## src/rtl/btf_dif_gs.sv

```systemverilog
// Gentleman-Sande DIF butterfly: out_a = (a+b) mod q, out_b = ((a-b) mod q)*w mod q.
// Latency: DELAY_ADDSUB+DELAY_MUL+DELAY_RED cycles (9), plus 1 with BTF_GS_DIV2_EN.
// Backpressure: none; stall=1 freezes every pipeline register, and input is ignored.
//
// Optional macro BTF_GS_DIV2_EN: adds an output stage that multiplies both results
// by 2^-1 mod q when the intt flag that accompanied the data was 1.
//
// Ports:
//   clk, rst          - clock, synchronous active-high reset (clears all registers)
//   stall             - global hold of data and valid pipelines
//   intt              - halving select (only with BTF_GS_DIV2_EN)
//   in_valid          - qualifies btf_in_a/b/w
//   btf_in_a/b/w      - operands and inverse twiddle, all < q
//   q, mu             - modulus and Barrett constant floor(2^(2*LOGQ)/q), static
//   out_valid         - qualifies btf_out_a/b
//   btf_out_a/b       - sum and difference-times-twiddle results
module btf_dif_gs #(
  parameter int LOGQ         = 14,
  parameter int DELAY_MUL    = 3,
  parameter int DELAY_RED    = 4,
  parameter int DELAY_ADDSUB = 2
) (
  input  logic            clk,
  input  logic            rst,
  input  logic            stall,
  input  logic            intt,
  input  logic            in_valid,
  input  logic [LOGQ-1:0] btf_in_a,
  input  logic [LOGQ-1:0] btf_in_b,
  input  logic [LOGQ-1:0] btf_in_w,
  input  logic [LOGQ-1:0] q,
  input  logic [LOGQ:0]   mu,
  output logic            out_valid,
  output logic [LOGQ-1:0] btf_out_a,
  output logic [LOGQ-1:0] btf_out_b
);

  localparam int CORE_LAT = DELAY_ADDSUB + DELAY_MUL + DELAY_RED;
`ifdef BTF_GS_DIV2_EN
  localparam int LATENCY = CORE_LAT + 1;
`else
  localparam int LATENCY = CORE_LAT;
`endif
  // sum waits through the multiplier and the first three reduction stages,
  // then lands in core_a together with core_b.
  localparam int SUM_DLY = DELAY_MUL + DELAY_RED - 1;

  if (DELAY_RED != 4 || DELAY_ADDSUB != 2) begin : g_cfg_check
    $error("btf_dif_gs: DELAY_RED must be 4 and DELAY_ADDSUB must be 2");
  end

  // Pipeline registers
  logic [LOGQ:0]     s1, d1;
  logic [LOGQ-1:0]   w1, sum2, diff2, w2;
  logic [2*LOGQ-1:0] mul_sr [DELAY_MUL];
  logic [LOGQ-1:0]   sum_sr [SUM_DLY];
  logic [2*LOGQ+1:0] t1;
  logic [2*LOGQ:0]   t2;
  logic [LOGQ+1:0]   x_r1, x_r2, r3;
  logic [LOGQ-1:0]   core_a, core_b;
  logic [LATENCY-1:0] vld_sr;

  // Combinational next-state values
  logic [LOGQ:0]     s1_n, d1_n, sum_full, diff_full;
  logic [2*LOGQ-1:0] x, mul_n;
  logic [2*LOGQ+1:0] t1_n;
  logic [2*LOGQ:0]   t2_n;
  logic [LOGQ+1:0]   r_n, red_n, q_x1, q_x2;

  always_comb begin
    s1_n      = {1'b0, btf_in_a} + {1'b0, btf_in_b};
    // Adding q first keeps the difference non-negative for in-range operands.
    d1_n      = {1'b0, btf_in_a} + {1'b0, q} - {1'b0, btf_in_b};
    sum_full  = (s1 >= {1'b0, q}) ? s1 - {1'b0, q} : s1;
    diff_full = (d1 >= {1'b0, q}) ? d1 - {1'b0, q} : d1;
    mul_n     = {{LOGQ{1'b0}}, diff2} * {{LOGQ{1'b0}}, w2};
    x         = mul_sr[DELAY_MUL-1];
    // Barrett quotient estimate: floor(floor(x/2^(LOGQ-1)) * mu / 2^(LOGQ+1)).
    t1_n      = {{(LOGQ+1){1'b0}}, x[2*LOGQ-1:LOGQ-1]} * {{(LOGQ+1){1'b0}}, mu};
    t2_n      = {{LOGQ{1'b0}}, t1[2*LOGQ+1:LOGQ+1]} * {{(LOGQ+1){1'b0}}, q};
    // The estimate undershoots by at most 2q, so r < 3q < 2^(LOGQ+2) and the
    // low LOGQ+2 bits of the difference are exact under wrap-around.
    r_n       = x_r2 - t2[LOGQ+1:0];
    q_x1      = {2'b00, q};
    q_x2      = {1'b0, q, 1'b0};
    if (r3 >= q_x2) begin
      red_n = r3 - q_x2;
    end else if (r3 >= q_x1) begin
      red_n = r3 - q_x1;
    end else begin
      red_n = r3;
    end
  end

  always_ff @(posedge clk) begin
    if (rst) begin
      s1     <= '0;
      d1     <= '0;
      w1     <= '0;
      sum2   <= '0;
      diff2  <= '0;
      w2     <= '0;
      for (int i = 0; i < DELAY_MUL; i++) mul_sr[i] <= '0;
      for (int i = 0; i < SUM_DLY; i++)   sum_sr[i] <= '0;
      t1     <= '0;
      t2     <= '0;
      x_r1   <= '0;
      x_r2   <= '0;
      r3     <= '0;
      core_a <= '0;
      core_b <= '0;
      vld_sr <= '0;
    end else if (!stall) begin
      // AS1
      s1     <= s1_n;
      d1     <= d1_n;
      w1     <= btf_in_w;
      // AS2
      sum2   <= sum_full[LOGQ-1:0];
      diff2  <= diff_full[LOGQ-1:0];
      w2     <= w1;
      // Multiplier pipeline and matching sum delay line
      mul_sr[0] <= mul_n;
      for (int i = 1; i < DELAY_MUL; i++) mul_sr[i] <= mul_sr[i-1];
      sum_sr[0] <= sum2;
      for (int i = 1; i < SUM_DLY; i++)   sum_sr[i] <= sum_sr[i-1];
      // R1..R4
      t1     <= t1_n;
      x_r1   <= x[LOGQ+1:0];
      t2     <= t2_n;
      x_r2   <= x_r1;
      r3     <= r_n;
      core_b <= red_n[LOGQ-1:0];
      core_a <= sum_sr[SUM_DLY-1];
      vld_sr <= {vld_sr[LATENCY-2:0], in_valid};
    end
  end

  assign out_valid = vld_sr[LATENCY-1];

`ifdef BTF_GS_DIV2_EN
  logic [CORE_LAT-1:0] intt_sr;
  logic [LOGQ-1:0]     half_a, half_b;
  logic [LOGQ:0]       ha_full, hb_full;

  // v/2 mod q: odd values get q added first (q odd makes the sum even).
  always_comb begin
    ha_full = {1'b0, core_a} + (core_a[0] ? {1'b0, q} : {(LOGQ+1){1'b0}});
    hb_full = {1'b0, core_b} + (core_b[0] ? {1'b0, q} : {(LOGQ+1){1'b0}});
  end

  always_ff @(posedge clk) begin
    if (rst) begin
      intt_sr <= '0;
      half_a  <= '0;
      half_b  <= '0;
    end else if (!stall) begin
      intt_sr <= {intt_sr[CORE_LAT-2:0], intt};
      half_a  <= intt_sr[CORE_LAT-1] ? ha_full[LOGQ:1] : core_a;
      half_b  <= intt_sr[CORE_LAT-1] ? hb_full[LOGQ:1] : core_b;
    end
  end

  assign btf_out_a = half_a;
  assign btf_out_b = half_b;

  logic unused_div2;
  assign unused_div2 = ^{ha_full[0], hb_full[0]};
`else
  assign btf_out_a = core_a;
  assign btf_out_b = core_b;

  logic unused_intt;
  assign unused_intt = intt;
`endif

  // Bits of the Barrett intermediates that the algorithm never needs.
  logic unused_bits;
  assign unused_bits = ^{t1[LOGQ:0], t2[2*LOGQ:LOGQ+2], red_n[LOGQ+1:LOGQ],
                         sum_full[LOGQ], diff_full[LOGQ]};

endmodule

```

## config.mk

```make
export PLATFORM = asap7
export DESIGN_NAME = btf_dif_gs
export DESIGN_NICKNAME = d
export VERILOG_FILES = /design/src/rtl/btf_dif_gs.sv
export SDC_FILE = /design/constraint.sdc
export NUM_CORES = 2
export LEC_CHECK = 0
export BUFFER_PORTS_ARGS = -buffer_cell BUFx2_ASAP7_75t_R
export CAP_MARGIN = 0
export CORE_MARGIN = 0.5
export CORE_UTILIZATION = 54
export CORNER = TC
export DETAILED_ROUTE_END_ITERATION = 8
export MAX_ROUTING_LAYER = M5
export PLACE_DENSITY = 0.84
export SYNTH_ARGS = -nofsm -noshare
export SYNTH_HDL_FRONTEND = slang
export SYNTH_SLANG_ARGS = --single-unit
export TNS_END_PERCENT = 50
```

## constraint.sdc

```tcl
# times in ps, capacitances in fF
create_clock -name clk -period 1915 [get_ports clk]
set_clock_uncertainty 5 [all_clocks]
set_input_delay 287.25 -clock clk [delete_from_list [all_inputs] [get_ports clk]]
set_output_delay 287.25 -clock clk [all_outputs]
set_load 1 [all_outputs]
```

## asap7_excerpts/config.mk

```make
# Excerpt of asap7/config.mk
# The design's config.mk overrides what is set with ?=.
export DONT_USE_CELLS          = *x1p*_ASAP7* *xp*_ASAP7*
export DONT_USE_CELLS          += SDF* ICG*
export IO_PLACER_H             ?= M4
export IO_PLACER_V             ?= M5
export MIN_ROUTING_LAYER       ?= M2
export MIN_CLK_ROUTING_LAYER   ?= M4
export MAX_ROUTING_LAYER       ?= M7
```

## asap7_excerpts/tech.lef

```lef
# Excerpt of asap7/lef/asap7_tech_1x_201209.lef
LAYER M2
  TYPE ROUTING ;
  DIRECTION HORIZONTAL ;
  WIDTH 0.018 ;
  PITCH 0.045 0.036 ;
END M2
LAYER M3
  TYPE ROUTING ;
  DIRECTION VERTICAL ;
  PITCH 0.036 ;
  WIDTH 0.018 ;
END M3
LAYER M4
  TYPE ROUTING ;
  DIRECTION HORIZONTAL ;
  PITCH 0.048 ;
  WIDTH 0.024 ;
END M4
LAYER M5
  TYPE ROUTING ;
  DIRECTION VERTICAL ;
  PITCH 0.048 ;
  WIDTH 0.024 ;
END M5
LAYER M6
  TYPE ROUTING ;
  DIRECTION HORIZONTAL ;
  PITCH 0.064 ;
  WIDTH 0.032 ;
END M6
LAYER M7
  TYPE ROUTING ;
  DIRECTION VERTICAL ;
  PITCH 0.064 ;
  WIDTH 0.032 ;
  TYPE ROUTING ;
  DIRECTION VERTICAL ;
END M7
# Excerpt of asap7/lef/asap7sc7p5t_28_R_1x_220121a.lef
SITE asap7sc7p5t
  CLASS CORE ;
  SIZE 0.054 BY 0.270 ;
END asap7sc7p5t
```

## asap7_excerpts/setRC.tcl

```tcl
# Excerpt of asap7/setRC.tcl
# Resistance in kohm and capacitance in fF, per um of wire. Final timing uses extracted values instead.
set_layer_rc -layer M2 -resistance 4.62311E-02 -capacitance 1.84542E-01
set_layer_rc -layer M3 -resistance 3.63251E-02 -capacitance 1.53955E-01
set_layer_rc -layer M4 -resistance 2.03083E-02 -capacitance 1.89434E-01
set_layer_rc -layer M5 -resistance 1.93005E-02 -capacitance 1.71593E-01
set_layer_rc -layer M6 -resistance 1.18619E-02 -capacitance 1.76146E-01
set_layer_rc -layer M7 -resistance 1.25311E-02 -capacitance 1.47030E-01
set_wire_rc -signal -resistance 3.23151E-02 -capacitance 1.73323E-01
set_wire_rc -clock -resistance 5.13971E-02 -capacitance 1.44549E-01
```

## asap7_excerpts/cells.lib

```liberty
/* An excerpt, not the whole library; the values are those that the flow read. It holds, for a
   selection of cell families, the type with the most total area after synthesis. Some cells of the
   worst setup path after layout are included. Delay tables are given for some arcs of that path.
   Where several tables fit an arc's edges, the slowest sets its delay; tables that set no delay on
   this path are left out. Units and nominal conditions, the same in each file, are given once.
   Everything else is left out. */
/* asap7/lib/NLDM/asap7sc7p5t_INVBUF_RVT_TT_nldm_220122.lib.gz */
library (asap7sc7p5t_INVBUF_RVT_TT_nldm_211120) {
  delay_model : table_lookup;
  capacitive_load_unit (1,ff);
  leakage_power_unit : "1pW";
  time_unit : "1ps";
  voltage_unit : "1V";
  nom_temperature : 25;
  nom_voltage : 0.7;
  operating_conditions (PVT_0P7V_25C) {
    process : 1;
    temperature : 25;
    voltage : 0.7;
  }
  lu_table_template (delay_template_7x7_x1) {
    variable_1 : input_net_transition;
    variable_2 : total_output_net_capacitance;
  }
  cell (INVx1_ASAP7_75t_R) {
    area : 0.04374;
    leakage_power () {
      value : 51.1588;
    }
    pin (Y) {
      direction : output;
      function : "!A";
      timing () {
        related_pin : "A";
        timing_sense : negative_unate;
        timing_type : combinational;
        cell_rise (delay_template_7x7_x1) {
          index_1 ("5, 10, 20, 40, 80, 160, 320");
          index_2 ("0.72, 1.44, 2.88, 5.76, 11.52, 23.04, 46.08");
          values ( \
            "6.90715, 9.84125, 15.5755, 26.9756, 49.6911, 95.0852, 185.841", \
            "8.69936, 11.6159, 17.3129, 28.738, 51.4415, 96.774, 187.526", \
            "11.5932, 15.2686, 21.1646, 32.4575, 55.0418, 100.506, 191.151", \
            "15.6899, 20.6986, 28.2361, 39.9619, 62.513, 107.798, 198.791", \
            "21.0838, 28.1233, 38.7407, 54.3196, 77.9532, 123.03, 213.516", \
            "28.5652, 38.3047, 53.061, 74.7708, 106.1, 154.007, 243.749", \
            "38.8422, 52.0426, 72.259, 102.852, 146.785, 210.057, 305.864" \
          );
        }
      }
    }
    pin (A) {
      direction : input;
      capacitance : 0.619928;
    }
  }
}
/* asap7/lib/NLDM/asap7sc7p5t_SEQ_RVT_TT_nldm_220123.lib */
library (asap7sc7p5t_SEQ_RVT_TT_nldm_220123) {
  cell (DFFHQNx1_ASAP7_75t_R) {
    area : 0.2916;
    leakage_power () {
      value : 229.737;
    }
    pin (QN) {
      direction : output;
      function : "IQN";
    }
    pin (CLK) {
      direction : input;
      capacitance : 0.474736;
    }
    pin (D) {
      direction : input;
      capacitance : 0.558822;
    }
    ff (IQN,IQNN) {
      clocked_on : "CLK";
      next_state : "!D";
    }
  }
}
/* asap7/lib/NLDM/asap7sc7p5t_SIMPLE_RVT_TT_nldm_211120.lib.gz */
library (asap7sc7p5t_SIMPLE_RVT_TT_nldm_211120) {
  lu_table_template (delay_template_7x7_x1) {
    variable_1 : input_net_transition;
    variable_2 : total_output_net_capacitance;
  }
  cell (FAx1_ASAP7_75t_R) {
    area : 0.20412;
    leakage_power () {
      value : 212.189;
    }
    pin (CON) {
      direction : output;
      function : "(!A * !B) + (!A * !CI) + (!B * !CI)";
    }
    pin (SN) {
      direction : output;
      function : "(A * B * !CI) + (A * !B * CI) + (!A * B * CI) + (!A * !B * !CI)";
    }
    pin (A) {
      direction : input;
      capacitance : 1.82696;
    }
    pin (B) {
      direction : input;
      capacitance : 1.99671;
    }
    pin (CI) {
      direction : input;
      capacitance : 1.49446;
    }
  }
  cell (XNOR2x2_ASAP7_75t_R) {
    area : 0.16038;
    leakage_power () {
      value : 236.537;
    }
    pin (Y) {
      direction : output;
      function : "(A * B) + (!A * !B)";
      timing () {
        related_pin : "B";
        timing_sense : negative_unate;
        timing_type : combinational;
        when : "!A";
        cell_fall (delay_template_7x7_x1) {
          index_1 ("5, 10, 20, 40, 80, 160, 320");
          index_2 ("1.44, 2.88, 5.76, 11.52, 23.04, 46.08, 92.16");
          values ( \
            "34.1295, 37.7838, 43.7251, 54.0229, 73.1925, 110.789, 185.707", \
            "35.6131, 39.2336, 45.1802, 55.4651, 74.6497, 112.252, 187.178", \
            "38.2382, 41.883, 47.8217, 58.1077, 77.2829, 114.908, 189.825", \
            "42.1618, 45.8018, 51.7357, 62.0223, 81.1895, 118.785, 193.701", \
            "47.7911, 51.4048, 57.3205, 67.564, 86.7248, 124.338, 199.27", \
            "55.7011, 59.3283, 65.2642, 75.5284, 94.6766, 132.29, 207.137", \
            "66.5066, 70.1011, 76.0546, 86.3914, 105.582, 143.169, 218.006" \
          );
        }
      }
    }
    pin (A) {
      direction : input;
      capacitance : 0.972655;
    }
    pin (B) {
      direction : input;
      capacitance : 0.940348;
    }
  }
}
```

# The excerpt's cells in the synthesized netlist

Instances and area:

| cell type                     | count | total area (um2) |
|---|---|---|
| DFFHQNx1                      | 370   | 107.892 |
| FAx1                          | 436   | 88.996 |
| XNOR2x2                       | 257   | 41.218 |
| INVx1                         | 879   | 38.447 |
| types not in the excerpt (39) | 2297  | 229.985 |
| all cells                     | 4239  | 506.538 |

# Slew, load and delay along the final worst setup path

Extracted parasitics: loads include the wires, and delays are computed at the effective capacitance, not at the whole load.

Path kind: input to register
Arrival at the input port: 287.2 ps

Arc by arc:

| cell type | arc     | edge in and out | input wire delay (ps) | input slew (ps) | load (fF) | cell delay (ps) |
|---|---|---|---|---|---|---|
| BUFx2     | A->Y    | rise->rise      | 0.0                   | 0.1             | 29.41     | 61.3 |
| AND2x2    | B->Y    | rise->rise      | 17.0                  | 154.7           | 2.06      | 45.8 |
| FAx1      | B->SN   | rise->fall      | 0.1                   | 18.2            | 0.79      | 41.9 |
| INVx1     | A->Y    | fall->rise      | 0.1                   | 28.7            | 2.09      | 20.6 |
| FAx1      | B->SN   | rise->fall      | 0.1                   | 25.6            | 3.43      | 93.4 |
| FAx1      | CI->SN  | fall->rise      | 0.2                   | 103.2           | 1.82      | 79.4 |
| XNOR2x2   | A->Y    | rise->fall      | 0.2                   | 78.0            | 2.19      | 51.2 |
| FAx1      | B->CON  | fall->rise      | 0.2                   | 15.6            | 0.72      | 23.8 |
| INVx1     | A->Y    | rise->fall      | 0.0                   | 35.2            | 1.69      | 17.8 |
| FAx1      | CI->CON | fall->rise      | 0.1                   | 20.1            | 0.77      | 23.5 |
| INVx1     | A->Y    | rise->fall      | 0.1                   | 35.7            | 1.52      | 17.2 |
| FAx1      | CI->CON | fall->rise      | 0.1                   | 19.0            | 1.95      | 32.7 |
| INVx1     | A->Y    | rise->fall      | 0.0                   | 61.2            | 2.08      | 24.5 |
| FAx1      | A->CON  | fall->rise      | 0.2                   | 28.7            | 2.26      | 38.4 |
| MAJx2     | B->Y    | rise->rise      | 0.2                   | 63.5            | 1.44      | 39.5 |
| MAJx2     | C->Y    | rise->rise      | 0.2                   | 14.3            | 1.20      | 24.8 |
| INVx1     | A->Y    | rise->fall      | 0.1                   | 12.9            | 1.58      | 11.5 |
| FAx1      | CI->CON | fall->rise      | 0.1                   | 14.0            | 2.74      | 37.4 |
| MAJx2     | B->Y    | rise->rise      | 0.1                   | 66.2            | 1.11      | 39.3 |
| MAJx2     | C->Y    | rise->rise      | 0.1                   | 12.7            | 3.01      | 28.9 |
| FAx1      | CI->CON | rise->fall      | 0.4                   | 21.1            | 1.04      | 21.1 |
| XOR2x2    | A->Y    | fall->rise      | 0.1                   | 45.8            | 1.10      | 42.4 |
| XNOR2x2   | B->Y    | rise->fall      | 0.1                   | 12.0            | 0.69      | 34.2 |
| OA211x2   | A2->Y   | fall->fall      | 0.1                   | 10.7            | 0.63      | 30.8 |

Arrival: 1189.0 ps
Data required time: 1993.9 ps
Slack: 804.9 ps

==> flow_summary.yaml <==
logic_synthesis:
  synth_area_leader_cell: "DFFHQNx1"
  yosysTopAreaCellShare: 0.213
  syn_area_per_cell_sq_um: 0.119
  synth_compound_area_frac: 0.147
  synth_xor_area_frac: 0.110
  synth_area_leaders: "DFFHQNx1 (21%), FAx1 (18%), XNOR2x2 (8.1%)"
  synth-seq-cells: 370
  async_reset_ff_frac: 0
  synth_fa_ha_area_frac: 0.206
  ys_types: 43
  yosysWarnings: 1
  yosys.area_share.simple: 0.210
  ys_seq_area_frac: 0.213
  syn_area_sq_um: 507
  syn_inst: 4239
  synth_comb_area_leader: "simple AND/OR/NAND/NOR gates"
  synth_fp_nets: 4751
  synth_flop_cell: "DFFHQNx1"
floorplanning:
  fp-row-count: 113
  core_sq_um: 933
  pin_count: 105
  die_x_microns: 31.6
  die_h_microns: 31.6
  dieArea_sq_um: 1000
  start_util: 0.543
sta:
  slew_headroom: -0.264
  holdWs_ps: 48.3
  finalCriticalPeriod_ps: 1110
  drv_slew: 244
  fin_tns_setup_ps: 0
  setup_viol: 0
  hold_viol: 0
  layout_worst_path_cycle_share: 0.580
  rsz0062_at_grt: "false"
  fin_ws_ps: 805
  tightest_slew_ps: 404
  max_freq_mhz: 901
pwr:
  ir_worst_vdd_mv: 1.37
  powerDensity_nw_per_um2: 2290
  power.leakage_nw: 435
  power_mw: 1.18
layout:
  area.sequential_sq_um: 108
  antenna_cells: 0
  mostFrequentLayoutCells: "INVx1 (877), FAx1 (436), DFFHQNx1 (370)"
  fin_util: 0.552
  areaGrowthSynthToFinish_pct: 1.71
  num-nets-final: 4630
  fill_cells: 4524
  multiInputGateArea_sq_um: 340
  final_common_cell: "INVx1"
  drive_above_1_share: 0.354
  fin_cells: 4417
  design_area_sq_um: 515
clock_network:
  numCtsBuffers: 22
  cts.sinks: 370
  cts_hold_buf: 0
  h-tree-depth: 1
  cts.clk_slew.worst_paths_ps: 18
  cts_tree: "done"
  cts_root_buf: "BUFx8"
  clk_path_buf_depth: 3
  cts_resized: 0
  insertion_delay_ps: 101
  post-cts-setup-buffers: 0
worst_setup_path:
  crit_start: "q[4]"
  cp_common_cell: "FAx1"
  cp_max_fo: 25
  cp_cell_sequence: "BUFx2 -> AND2x2 -> FAx1 -> INVx1 -> FAx1 -> FAx1 -> XNOR2x2 -> FAx1 -> INVx1 -> FAx1 -> INVx1 -> FAx1 -> INVx1 -> FAx1 -> MAJx2 -> MAJx2 -> INVx1 -> FAx1 -> MAJx2 -> MAJx2 -> FAx1 -> XOR2x2 -> XNOR2x2 -> OA211x2"
  start_kind: "input pin"
  reg2reg_to: "t2[14]"
  worstPathArrival_ps: 1189
  endpoint: "t2[14]"
  required_ps: 1994
  cp-end-kind: "register"
  regToRegSetupSlack_ps: 924
  slowest_delay_ps: 93
  r2r_start: "t1[15]"
  path_class: "in2reg"
  cp_slowest_cell: "FAx1"
  r2r_cells: 24
outcome:
  violations: "slew limit"
  status: "finished, violations left"
placed_design:
  placed_cells: 4377
  dp_slack_ps: 724
  place_congestion: 0.648
  io_buffers: 103
  dpl.hpwl_mm: 7.20
  dpl_cell_area_sq_um: 505
grt:
  grtUsageTotal: 0.151
  grt_max_degree: 162
  grt_pass1_wl_mm: 15.5
  first_global_vias: 31000
  grt-ovfl-total: 0
job:
  drv_cap: 0
hold_path:
  hold_class: "reg2reg"
  worstHoldStart: "sum2[7]"
routing:
  drt-initial-drc-count: 1084
  wl_per_cell_microns: 2.16
  vias: 32800
  final_antenna_net_count: 0
  vias_per_cell: 7.43
  dr.pass1.iters: 4
  post-route-drc-count: 0
  wirelength_mm: 9.53
==> logic make-up after synthesis <==
family          count (synthesis)
simple gates                 1199
xor+xnor                      346
fa+ha+maj                     553
compound gates                620
flops                         370
buf+inv                      1151
==> synth_stat cells (all sizes together), types with 8 or more instances <==
cell type / instances
MAJ: 117
OR4: 13
BUF: 268
AOI21: 14
FA: 436
AO32: 23
AND2: 348
AND4: 11
AO221: 8
OAI22: 43
XNOR2: 258
AND3: 36
AO21: 60
NOR2: 262
OA211: 321
DFFHQN: 370
AO22: 39
NAND2: 368
XOR2: 88
OR2: 91
OR3: 55
OA21: 50
OAI21: 27
INV: 883
==> critical path: cells and delay by family <==
family	cells	cell delay, ps
buffers and inverters	6	153
xor gates and xnor gates	3	128
adders and majority gates	13	524
and+or+nand+nor	1	46
AOI/OAI and AO/OA	1	31
==> layer usage <==
metal | up-vias | track usage | routed length [microns] | part of all wire
M5 | 0 | 0.0173 | 224 | 0.024
M6 | 0 | - | 0 | 0
M1 | 11900 | - | - | -
M3 | 2156 | 0.236 | 4770 | 0.50
M2 | 18600 | 0.291 | 3330 | 0.35
M7 | - | - | 0 | 0
M4 | 141 | 0.0211 | 1210 | 0.13
==> area by class of cell <==
type / instances / area share
Multi-Input combinational cell: 2718 / 0.661
Sequential cell: 370 / 0.209
Inverter: 883 / 0.0753
Timing Repair Buffer: 123 / 0.0186
Tap cell: 283 / 0.0160
Clock buffer: 28 / 0.0148
Clock inverter: 12 / 0.00518
==> sequential cells by signal (all words and copies together) (netlist names) <==
| register | cells |
|---|---|
| btf_out_a | 14 |
| btf_out_b | 14 |
| d1 | 15 |
| diff2 | 14 |
| mul_sr | 84 |
| r3 | 16 |
| s1 | 15 |
| sum2 | 14 |
| sum_sr | 84 |
| t1 | 15 |
| t2 | 16 |
| vld_sr | 9 |
| w1 | 14 |
| w2 | 14 |
| x_r1 | 16 |
| x_r2 | 16 |
==> power by group <==
part           leakage [nW]  switching [mW]  internal, mW
Sequential             83.3          0.0298         0.268
Combinational           338           0.359         0.338
Clock                  14.1          0.0921        0.0895
==> worst min-delay path by stage <==
stage / cells past startpoint / to / slack [ps]
after global placement: 1 / mul_sr[0][26] / 48
after detailed placement: 1 / mul_sr[0][22] / 48
after CTS: 1 / mul_sr[0][8] / 48
after global routing: 1 / mul_sr[0][19] / 50
final: 1 / sum2[7] / 48
after floorplan: 1 / mul_sr[0][10] / 46
Power figures use the tool's default switching activity.
